==> config.mk <==
export PLATFORM = asap7
export DESIGN_NAME = cpu_prog_loader_flat
export DESIGN_NICKNAME = d
export VERILOG_FILES = /design/src/rtl/cpu_prog_loader_if.sv /design/src/rtl/cpu_prog_loader.sv /design/src/flat_wrapper.sv
export SDC_FILE = /design/constraint.sdc
export NUM_CORES = 1
export LEC_CHECK = 0
export BUFFER_PORTS_ARGS = -buffer_cell BUFx2_ASAP7_75t_R
export CORE_AREA = 2.5 2.5 7.6 12.8
export CORNER = TC
export CTS_CLUSTER_SIZE = 14
export DETAILED_ROUTE_END_ITERATION = 6
export DIE_AREA = 0 0 10.1 15.3
export GPL_TIMING_DRIVEN = 0
export PLACE_DENSITY = 0.74
export SLEW_MARGIN = 20
export SYNTH_ARGS = -nofsm -noshare
export SYNTH_HDL_FRONTEND = slang
export SYNTH_SLANG_ARGS = --single-unit
==> constraint.sdc <==
# times in ps, capacitances in fF
create_clock -name clk -period 370 [get_ports clk]
set_input_delay 74 -clock clk [delete_from_list [all_inputs] [get_ports clk]]
set_output_delay 74 -clock clk [all_outputs]
set_load 0.5 [all_outputs]
==> src/rtl/cpu_prog_loader_if.sv <==
// Byte-stream input and CPU RAM write port of the program loader.
//   in_valid / in_data / in_ready : program byte stream (valid/ready handshake)
//   load_ram / load_addr / load_data : one-cycle write strobe into CPU RAM
// The slave modport is the loader's view; the master modport is the
// environment that feeds bytes in and observes RAM writes.
interface cpu_prog_loader_if #(
    parameter int ADDR_W = 4,
    parameter int DATA_W = 8
) ();
    logic              in_valid;
    logic [DATA_W-1:0] in_data;
    logic              in_ready;
    logic              load_ram;
    logic [ADDR_W-1:0] load_addr;
    logic [DATA_W-1:0] load_data;

    modport slave (
        input  in_valid,
        input  in_data,
        output in_ready,
        output load_ram,
        output load_addr,
        output load_data
    );

    modport master (
        output in_valid,
        output in_data,
        input  in_ready,
        input  load_ram,
        input  load_addr,
        input  load_data
    );
endinterface

==> src/rtl/cpu_prog_loader.sv <==
// Program loader feeding simplecpu's RAM-load port.
// Receives NBYTES program bytes followed by one checksum byte, writes each
// program byte to consecutive RAM addresses from 0, and releases the CPU
// from reset only when the bytes plus checksum sum to zero (mod 2**DATA_W).
// Ports:
//   clk       : system clock, rising edge
//   reset     : synchronous active-low reset
//   start     : one-cycle pulse, begins or restarts a load from any state
//   bus       : byte stream in / RAM write strobe out (slave modport)
//   cpu_reset : 0 holds the CPU in reset, 1 lets it run
//   busy      : load in progress (LOAD or CHECK)
//   done      : last load passed its checksum
//   err       : last load failed its checksum
module cpu_prog_loader #(
    parameter int ADDR_W = 4,
    parameter int DATA_W = 8,
    parameter int NBYTES = 16
) (
    input  logic                   clk,
    input  logic                   reset,
    input  logic                   start,
    cpu_prog_loader_if.slave       bus,
    output logic                   cpu_reset,
    output logic                   busy,
    output logic                   done,
    output logic                   err
);
    // One extra bit so that NBYTES == 2**ADDR_W is representable.
    localparam int CNT_W = ADDR_W + 1;
    localparam logic [CNT_W-1:0] LAST_IDX = CNT_W'(NBYTES - 1);

    typedef enum logic [2:0] {
        IDLE  = 3'd0,
        LOAD  = 3'd1,
        CHECK = 3'd2,
        RUN   = 3'd3,
        ERROR = 3'd4
    } state_t;

    state_t            state_r;
    state_t            state_nxt_s;
    logic [CNT_W-1:0]  count_r;
    logic [DATA_W-1:0] sum_r;
    logic              load_ram_r;
    logic [ADDR_W-1:0] load_addr_r;
    logic [DATA_W-1:0] load_data_r;
    logic              cpu_reset_r;
    logic              done_r;
    logic              err_r;
    logic              in_ready_s;
    logic              accept_s;

    // Running two's-complement checksum step (modulo 2**DATA_W).
    function automatic logic [DATA_W-1:0] sum_add(
        input logic [DATA_W-1:0] a,
        input logic [DATA_W-1:0] b
    );
        return a + b;
    endfunction

    assign in_ready_s    = (state_r == LOAD) || (state_r == CHECK);
    assign accept_s      = bus.in_valid && in_ready_s;
    assign bus.in_ready  = in_ready_s;
    assign bus.load_ram  = load_ram_r;
    assign bus.load_addr = load_addr_r;
    assign bus.load_data = load_data_r;
    assign cpu_reset     = cpu_reset_r;
    assign busy          = in_ready_s;
    assign done          = done_r;
    assign err           = err_r;

    // State register.
    always_ff @(posedge clk) begin
        if (!reset) begin
            state_r <= IDLE;
        end else begin
            state_r <= state_nxt_s;
        end
    end

    // Next-state logic; start overrides everything and discards any
    // byte handshaked in the same cycle.
    always_comb begin
        state_nxt_s = state_r;
        if (start) begin
            state_nxt_s = LOAD;
        end else begin
            case (state_r)
                IDLE: begin
                    state_nxt_s = IDLE;
                end
                LOAD: begin
                    if (accept_s && (count_r == LAST_IDX)) begin
                        state_nxt_s = CHECK;
                    end else begin
                        state_nxt_s = LOAD;
                    end
                end
                CHECK: begin
                    if (!accept_s) begin
                        state_nxt_s = CHECK;
                    end else if (sum_add(sum_r, bus.in_data) == {DATA_W{1'b0}}) begin
                        state_nxt_s = RUN;
                    end else begin
                        state_nxt_s = ERROR;
                    end
                end
                RUN: begin
                    state_nxt_s = RUN;
                end
                ERROR: begin
                    state_nxt_s = ERROR;
                end
                default: begin
                    state_nxt_s = IDLE;
                end
            endcase
        end
    end

    // Datapath: counter, checksum, RAM strobe and status outputs.
    // Status flags follow the next state so they line up with the state
    // register; the RAM strobe is a single-cycle pulse registered one cycle
    // after acceptance, so a pending strobe still fires under start but not
    // under reset.
    always_ff @(posedge clk) begin
        if (!reset) begin
            count_r     <= '0;
            sum_r       <= '0;
            load_ram_r  <= 1'b0;
            load_addr_r <= '0;
            load_data_r <= '0;
            cpu_reset_r <= 1'b0;
            done_r      <= 1'b0;
            err_r       <= 1'b0;
        end else begin
            load_ram_r <= 1'b0;
            if (start) begin
                count_r <= '0;
                sum_r   <= '0;
            end else if ((state_r == LOAD) && accept_s) begin
                load_ram_r  <= 1'b1;
                load_addr_r <= count_r[ADDR_W-1:0];
                load_data_r <= bus.in_data;
                count_r     <= count_r + CNT_W'(1);
                sum_r       <= sum_add(sum_r, bus.in_data);
            end
            cpu_reset_r <= (state_nxt_s == RUN);
            done_r      <= (state_nxt_s == RUN);
            err_r       <= (state_nxt_s == ERROR);
        end
    end
endmodule

==> src/flat_wrapper.sv <==
// flat-port wrapper written by rule: the top's interface ports become plain ports
module cpu_prog_loader_flat 
#(
    parameter int ADDR_W = 4,
    parameter int DATA_W = 8,
    parameter int NBYTES = 16
)
  (clk, reset, start, cpu_reset, busy, done, err, bus_in_valid, bus_in_data, bus_in_ready, bus_load_ram, bus_load_addr, bus_load_data);
  cpu_prog_loader_if #(.ADDR_W(ADDR_W), .DATA_W(DATA_W)) bus_i ();
  input  logic clk;
  input  logic reset;
  input  logic start;
  output logic cpu_reset;
  output logic busy;
  output logic done;
  output logic err;
  input wire logic [$bits(bus_i.in_valid)-1:0] bus_in_valid;
  input wire logic [$bits(bus_i.in_data)-1:0] bus_in_data;
  output wire logic [$bits(bus_i.in_ready)-1:0] bus_in_ready;
  output wire logic [$bits(bus_i.load_ram)-1:0] bus_load_ram;
  output wire logic [$bits(bus_i.load_addr)-1:0] bus_load_addr;
  output wire logic [$bits(bus_i.load_data)-1:0] bus_load_data;
  assign bus_i.in_valid = bus_in_valid;
  assign bus_i.in_data = bus_in_data;
  assign bus_in_ready = bus_i.in_ready;
  assign bus_load_ram = bus_i.load_ram;
  assign bus_load_addr = bus_i.load_addr;
  assign bus_load_data = bus_i.load_data;
  cpu_prog_loader #(.ADDR_W(ADDR_W), .DATA_W(DATA_W), .NBYTES(NBYTES)) u_core (.clk(clk), .reset(reset), .start(start), .bus(bus_i), .cpu_reset(cpu_reset), .busy(busy), .done(done), .err(err));
endmodule
==> results of run 1 <==
## cells in the final DEF (no fill, tap or decap), types with 2 or more instances in the layout
| master | synthesis | layout |
|---|---|---|
| XNOR2x1_ASAP7_75t_R | 2 | 2 |
| XNOR2x2_ASAP7_75t_R | 7 | 7 |
| OA211x2_ASAP7_75t_R | 21 | 21 |
| BUFx3_ASAP7_75t_R | 2 | 2 |
| AO21x1_ASAP7_75t_R | 19 | 19 |
| INVx1_ASAP7_75t_R | 38 | 38 |
| OR4x1_ASAP7_75t_R | 2 | 2 |
| BUFx2_ASAP7_75t_R | 9 | 44 |
| OAI21x1_ASAP7_75t_R | 5 | 5 |
| OR3x1_ASAP7_75t_R | 4 | 4 |
| AOI21x1_ASAP7_75t_R | 2 | 2 |
| AND2x2_ASAP7_75t_R | 10 | 10 |
| XOR2x2_ASAP7_75t_R | 6 | 6 |
| AND5x1_ASAP7_75t_R | 2 | 2 |
| OR2x2_ASAP7_75t_R | 4 | 4 |
| AO22x1_ASAP7_75t_R | 2 | 2 |
| AND4x1_ASAP7_75t_R | 2 | 2 |
| NAND2x1_ASAP7_75t_R | 11 | 11 |
| DFFHQNx1_ASAP7_75t_R | 30 | 30 |
| AND3x1_ASAP7_75t_R | 10 | 10 |
| OR3x2_ASAP7_75t_R | 2 | 2 |
## flip-flops by register name (all words and copies together), names as in the netlist
name                  cells
u_core.cpu_reset          1
u_core.bus.load_data      8
u_core.bus.load_addr      4
u_core.state_r            3
u_core.sum_r              8
u_core.count_r            5
u_core.bus.load_ram       1
## cell families (layout without fill, tap and decap cells)
family	after synthesis	in the layout	synth area share
simple gates	48	48	0.174
fa+ha+maj	2	2	0.0134
flops	30	30	0.351
buf+inv	51	88	0.105
compound gates	56	56	0.252
xor+xnor	16	16	0.105
## critical path: cells and delay by family, from the launching register on
family | cells | cell delay (ps)
simple gates | 3 | 99
fa+ha+maj | 1 | 32
compound gates | 3 | 88
buf+inv | 1 | 21
flops | 1 | 67
xor+xnor | 1 | 24
## area by class of cell
type	count	area (um2)	area share
multi-input combinational	122	13.6	0.453
sequential	30	8.75	0.292
tap	74	2.16	0.0720
timing repair buffer	29	2.11	0.0705
inverter	40	1.79	0.0598
buffer	11	0.831	0.0277
clock buffer	8	0.758	0.0253
## stage by stage
step	hold WS, ps	cells	util	setup WS (ps)
finish	52.1	314	0.598	26.2
global route	50.5	314	0.598	12.1
CTS	51.0	314	0.598	23.2
detailed placement	69.2	306	0.582	3.31
global placement	68.5	306	0.582	3.21
floorplan	66.7	203	-	46.3
## metal layers
layer	wire, um	GRT usage	vias to the layer above
M4	27	0.0133	20
M3	248	0.0841	59
M5	31	0.0206	0
M2	180	0.0689	940
M6	0	0	0
M1	-	-	743
M7	0	0	-
## worst max path at each step
stage / start / endpoint / slack (ps) / cells after the start
2_1_floorplan: u_core.sum_r[0] / u_core.state_r[1] / 46 / 9
3_3_place_gp: bus_in_data[0] / u_core.state_r[1] / 3 / 9
3_5_place_dp: bus_in_data[2] / u_core.state_r[1] / 3 / 8
4_1_cts: u_core.sum_r[0] / u_core.state_r[0] / 23 / 9
5_1_grt: u_core.sum_r[0] / u_core.state_r[0] / 12 / 9
6_report: u_core.sum_r[0] / u_core.state_r[0] / 26 / 9
## power by group through the flow
stage | Combinational (mW) | Sequential [mW] | Clock, mW
2_1_floorplan | 0.0260 | 0.104 | 0
3_3_place_gp | 0.0347 | 0.105 | 0
3_5_place_dp | 0.0349 | 0.105 | 0
4_1_cts | 0.0350 | 0.101 | 0.0671
5_1_grt | 0.0367 | 0.101 | 0.0700
6_report | 0.0346 | 0.100 | 0.0659
==> flow_results.org, run 1 <==
** Logic synthesis
- A synthesized cell averages 0.123 um2.
- In the synthesized netlist the dominant register cell turns out to be DFFHQNx1_ASAP7_75t_R.
- When the netlist entered floorplanning its net count stood at 216.
- Post-Synthesis Cell Area :: 24.9 um2
- Yosys attributes the largest share of cell area to DFFHQNx1_ASAP7_75t_R, OA211x2_ASAP7_75t_R, AO21x1_ASAP7_75t_R.
- Gate Count Post-Synth :: between 200 and 250
- Synth cell count leaders :: INVx1_ASAP7_75t_R, DFFHQNx1_ASAP7_75t_R, OA211x2_ASAP7_75t_R
- Counting flops and latches in the post-synthesis netlist gives 30.
- INVx1_ASAP7_75t_R is the most common cell in the netlist.
- Fraction of registers with async set/reset :: 0
- Synthesis instantiated 34 different standard cells from the library.
- Portion of the post-synthesis area used by sequential elements :: 0.351
- For this run, the number of Yosys warnings is 1.
- Most area-hungry cell type in the Yosys netlist :: DFFHQNx1_ASAP7_75t_R
- The share of synthesized area in the top cell type comes to 0.351.

** Critical path
- The startpoint identified for the worst register-to-register timing path is u_core.sum_r[0].
- STA classifies the critical path endpoint as a flop.
- The slowest stage of the critical path is the DFFHQNx1_ASAP7_75t_R cell.
- CP required :: 409 ps
- The worst register-to-register path ends at u_core.state_r[0].
- Biggest cell delay along the critical path :: 67 ps
- For the worst flop-to-flop path, the logic depth is 9.
- Crit-path cells :: INVx1 > NAND2x1 > FAx1 > AO21x1 > AO21x1 > XOR2x1 > AND4x1 > AND5x1 > AO32x1
- CP Launch Type :: flop
- Largest fanout on the critical path :: 4
- Data arrives at the worst endpoint at approximately 380 ps.
- By instance count, the cell type seen most on the critical path is AO21x1_ASAP7_75t_R.
- Register-to-Register Setup Slack :: 26 ps
- Kind of critical path :: reg -> reg

** Finish
- After routing the design area is 30.0 um2.
- The repair_antennas step left the layout with diodes totalling 0.
- Net total in the final layout :: 252
- Area overhead of the layout relative to synthesis :: 20.2%
- The filler cells instantiated in the layout total 320.
- In the final layout, the share of cells above drive strength 1 is 0.433.

** Die
- Total die area :: between 150 and 200 um2
- Row cnt :: 37
- Measured along the x axis, the die boundary spans 10.1 um.
- 30 I/O pins were placed.
- The total area inside the core boundary comes to 50.2 um2.
- Initial cell density of the core :: 0.497
- The die is 15.3 um tall.

** CTS
- In this run, CTS created clock tree buffers numbering 5.
- For the worst-skew pair, the clock arrives at the later sink with an insertion delay of 50 ps.
- Clock edge transition at the registers on the reported setup and hold paths :: 30 ps
- CTS saw 30 sinks.
- Buffer levels on the longest clock path :: 2
- TritonCTS built the clock tree.
- Number of cells upsized or downsized after cts :: 0
- CTS hold repair buffers :: 0
- In this run the clock root is driven by a BUFx2_ASAP7_75t_R.
- Buffers added to address setup during post-CTS repair amount to 0.
- H-tree levels :: 2

** Place
- Port Buf Inserts :: 29
- Routability-driven placement finished with a final weighted congestion of 0.485.
- Detailed placement ended at an HPWL of 403 um.
- Total cell area at the placement stage :: 29.2 um2

** Global routing
- Vias in the first global route :: approximately 1700
- Combined global-route utilization of all metal layers :: 0.0387
- Wire length of the first global-routing pass :: 770 um
- Entering global routing, the biggest net connects 11 pins.
- After global routing the overflow that remains totals 0.

** Hold path
- Depth of the worst hold-timing path :: 2
- Min-delay worst type :: in -> reg
- Hold-critical path endpoint :: u_core.state_r[0]
- In this run the most critical hold path is launched from reset.

** Route
- The first routing iteration left 48 violations.
- Dividing the detail-routed via count by the number of cells gives 5.61.
- Number of nets still failing antenna checks after routing :: 0
- The first detailed-routing pass ran for 2 iterations.
- The final route contains approximately 1800 vias.
- Detailed-route wire length per cell :: 1.56 um
- After detailed routing, the number of remaining DRC violations is 0.
- Total length of routed wires :: slightly below 500 um

** Power and ir drop
- Of the total power, registers draw 0.500.
- The analysis attributes to cell leakage a power of 26.5 nW.
- Clk network pwr share :: 0.328
- Power Dens Cells :: ~6700 nW/um2
- Fraction of power spent switching nets :: 0.256
- Worst VDD drop :: 3780 uV
- The share of total power dissipated in combinational logic is 0.172.
- Total Power Consumption :: 0.201 mW
- Switching power total :: 0.0515 mW
- Int Power :: 0.149 mW

** Timing
- Final period util :: 0.929
- Setup violations remaining at the end of the flow were counted as 0.
- Count of pins over their slew limit :: 0
- Remaining max-slew budget at the tightest pin :: 0.807
- RSZ-0062 raised after global routing :: false
- Layout Skew :: 3.79 ps
- Final-report hold violation count :: 0
- The smallest clock period supported by the final layout is computed as 344 ps.
- In the final timing run, aggregate negative setup slack is 0 ps.
- Slew at the pin closest to its max-slew limit :: between 60 and 70 ps
- Peak clock frequency supported by timing :: 2910 MHz

** Outcome
- Status :: finished clean

** Run
- The tool flagged a number of max-cap violations equal to 0.
(Power assumes the default switching activity.)
==> inputs of run 2 (changes only) <==
--- a/config.mk
+++ b/config.mk
@@ -12,7 +12,7 @@
 export DETAILED_ROUTE_END_ITERATION = 6
 export DIE_AREA = 0 0 10.1 15.3
 export GPL_TIMING_DRIVEN = 0
-export PLACE_DENSITY = 0.74
+export PLACE_DENSITY = 0.69
 export SLEW_MARGIN = 20
 export SYNTH_ARGS = -nofsm -noshare
 export SYNTH_HDL_FRONTEND = slang
==> flow_results.org, run 2 (synthesis gave the netlist of run 1 again) <==
** Outcome
- Status: finished clean (unchanged).

** Timing
- The maximum frequency from static timing analysis is 2860 MHz (was 2910 MHz).
- The final count of pins violating max slew was 0 (unchanged).
- The relative slew slack is 0.820 (was 0.807).
- Final-report hold violation count :: 0 (unchanged)
- RSZ-0062 raised after global routing: false (unchanged).
- The setup-violating endpoint count in the final report was 0 (unchanged).
- Total negative setup slack :: 0 ps (unchanged)
- The final worst clock skew came to 3.46 ps (was 3.79 ps).
- The shortest clock period the worst path allows after layout is 350 ps (was 344 ps).
- The slew at the pin closest to its max-slew limit is 57.5 ps (was 61.8 ps).
- The fraction of the cycle the final worst path needs was 0.947 (was 0.929).

** Critical path
- The destination of the worst register-to-register timing path is u_core.state_r[1] (was u_core.state_r[0]).
- The minimum setup slack among reg-to-reg paths came to 20 ps (was 26 ps).
- Reg2reg path depth :: 9 (unchanged)
- The largest fanout on the critical path was 4 (unchanged).
- The delay contributed by the slowest stage of the critical path is 67 ps (about the same).
- Startpoint of the worst register-to-register path :: u_core.sum_r[0] (unchanged)
- Crit-path cells: INVx1 > NAND2x1 > FAx1 > AO21x1 > AO21x1 > XOR2x1 > AND4x1 > AND5x1 > OA211x2 (was INVx1 > NAND2x1 > FAx1 > AO21x1 > AO21x1 > XOR2x1 > AND4x1 > AND5x1 > AO32x1).
- The slowest cell on the critical path was DFFHQNx1_ASAP7_75t_R (unchanged).
- Cell family contributing the most delay on the critical path :: simple AND/OR/NAND/NOR gates (unchanged)
- Critical path endpoint category :: flop (unchanged)
- The critical path launch point type is a flop (unchanged).
- Worst path bufs/invs :: 1 (unchanged)
- The category of the most critical setup path is reg -> reg (unchanged).
- CP most frequent cell :: AO21x1_ASAP7_75t_R (unchanged)
- The worst endpoint data arrival time is 389 ps (was 382 ps).
- The data required time of the critical path came to 409 ps (about the same).

** Die
- The I/O pin count is 30 (unchanged).
- Total die area :: 155 um2 (unchanged)
- The horizontal die dimension came to 10.1 um (unchanged).
- The core area came to 50.2 um2 (unchanged).
- The starting density of the core was 0.497 (unchanged).
- The die extent in y was 15.3 um (unchanged).
- Row cnt :: 37 (unchanged)

** Route
- DR vias/cell :: 5.72 (was 5.61)
- Starting DRT DRC Count :: 30 (was 48)
- The number of search-and-repair iterations in the first detailed-routing pass is 3 (was 2).
- The total via count after detailed routing is 1789 (was 1762).
- Total length of routed wires :: 525 um (was 489 um)
- The routed length per instance came to 1.68 um (was 1.56 um).
- Number of nets still failing antenna checks after routing :: 0 (unchanged)
- The DRC violation count after routing was 0 (unchanged).

** CTS
- Buffers inserted during post-CTS setup optimization :: 0 (unchanged)
- The total CTS buffers is 5 (unchanged).
- The TritonCTS clock tree was built (unchanged).
- The clock latency on the worst-skew pair came to 50 ps (about the same).
- Total number of clock tree sinks :: 30 (unchanged)
- The total of cells resized after clock tree synthesis was 0 (unchanged).
- Clock edge transition at the registers on the reported setup and hold paths :: 27 ps (was 30 ps)
- H-tree levels :: 2 (unchanged)
- Buffer levels on the longest clock path :: 2 (unchanged)
- Clock tree root driver cell :: BUFx2_ASAP7_75t_R (unchanged)
- The hold buffer count at CTS is 0 (unchanged).

** Finish
- The net count of the finished layout was 252 (unchanged).
- Area taken by multi-input logic gates :: 13.6 um2 (unchanged)
- N_diodes :: 0 (unchanged)
- Fill cell total of the finished layout :: 311 (was 320)
- The area added between synthesis and finish is 19.2% (was 20.2%).
- Most common cell after layout, fill and taps aside :: BUFx2_ASAP7_75t_R (unchanged)
- Commonest cells after routing, fill and taps aside :: BUFx2_ASAP7_75t_R, INVx1_ASAP7_75t_R, DFFHQNx1_ASAP7_75t_R (unchanged)
- FF/Latch Area :: 8.75 um2 (unchanged)
- Share of layout cells above drive strength 1 :: 0.431 (was 0.433)

** Global routing
- The pin count of the biggest net entering global routing came to 11 (unchanged).
- The all-layer global routing usage was 0.0428 (was 0.0387).
- The global-route wire length before repair is 826 um (was 770 um).
- Global route overflow :: 0 (unchanged)
- Vias in the first global route :: 1731 (was 1678)

** Power and ir drop
- The static leakage was 26.1 nW (was 26.5 nW).
- The maximum vdd ir drop was 2280 uV (was 3780 uV).
- Power Dens Cells :: 6230 nW/um2 (was 6710 nW/um2)
- The total power after layout is 0.185 mW (was 0.201 mW).

** Place
- The number of buffers inserted by port buffering was 29 (unchanged).
- The detailed placer's ending HPWL was 445 um (was 403 um).
- The placer congestion estimate came to 0.539 (was 0.485).

** Run
- MaxCap Viol Count :: 0 (unchanged)

** Hold path
- Min-delay worst type :: in -> reg (unchanged)
- Depth of the worst hold-timing path :: 2 (unchanged)
- Worst hold path startpoint :: reset (unchanged)
- Hold-critical path endpoint :: u_core.state_r[0] (unchanged)
run 2: per-stage QoR:
stage | util | cell area [um2] | hold WS (ps) | setup WS (ps) | cells
floorplan | - | 24.9 | 66.7 | 46.3 | 203
global route | 0.593 | 29.7 | 50.4 | 8.25 | 313
finish | 0.593 | 29.7 | 55.5 | 19.8 | 313
CTS | 0.593 | 29.7 | 52.9 | 20.6 | 313
global placement | 0.582 | 29.2 | 68.5 | 3.66 | 306
detailed placement | 0.582 | 29.2 | 68.9 | 3.10 | 306
run 2: final cells by class:
class	instances	share of cell area
inverters	40	0.0603
flip-flops and latches	30	0.294
plain buffers	11	0.0280
multi-input cells	122	0.457
clock buffers	7	0.0172
well taps	74	0.0726
repair buffers	29	0.0711
run 2: worst max-delay path by stage:
stage	to	slack, ps	startpoint	cells after the start
3_3_place_gp	u_core.state_r[1]	4	bus_in_data[0]	9
3_5_place_dp	u_core.state_r[1]	3	bus_in_data[0]	9
4_1_cts	u_core.state_r[1]	21	u_core.sum_r[0]	9
2_1_floorplan	u_core.state_r[1]	46	u_core.sum_r[0]	9
5_1_grt	u_core.state_r[1]	8	u_core.sum_r[0]	9
6_report	u_core.state_r[1]	20	u_core.sum_r[0]	9
run 2: where the power goes:
group / internal (mW) / switching (mW)
Combinational: 0.0180 / 0.0168
Clock: 0.0190 / 0.0309
Sequential: 0.0990 / 0.00155
Total: 0.136 / 0.0493
run 2: per-layer routing:
layer	global-route usage	vias to the layer above	routed length, um	part of all wire
M1	-	742	-	-
M2	0.0681	954	169	0.32
M3	0.100	74	293	0.56
M4	0.0186	19	43	0.082
M5	0.0183	0	18	0.034
M6	0	0	0	0
M7	0	-	0	0
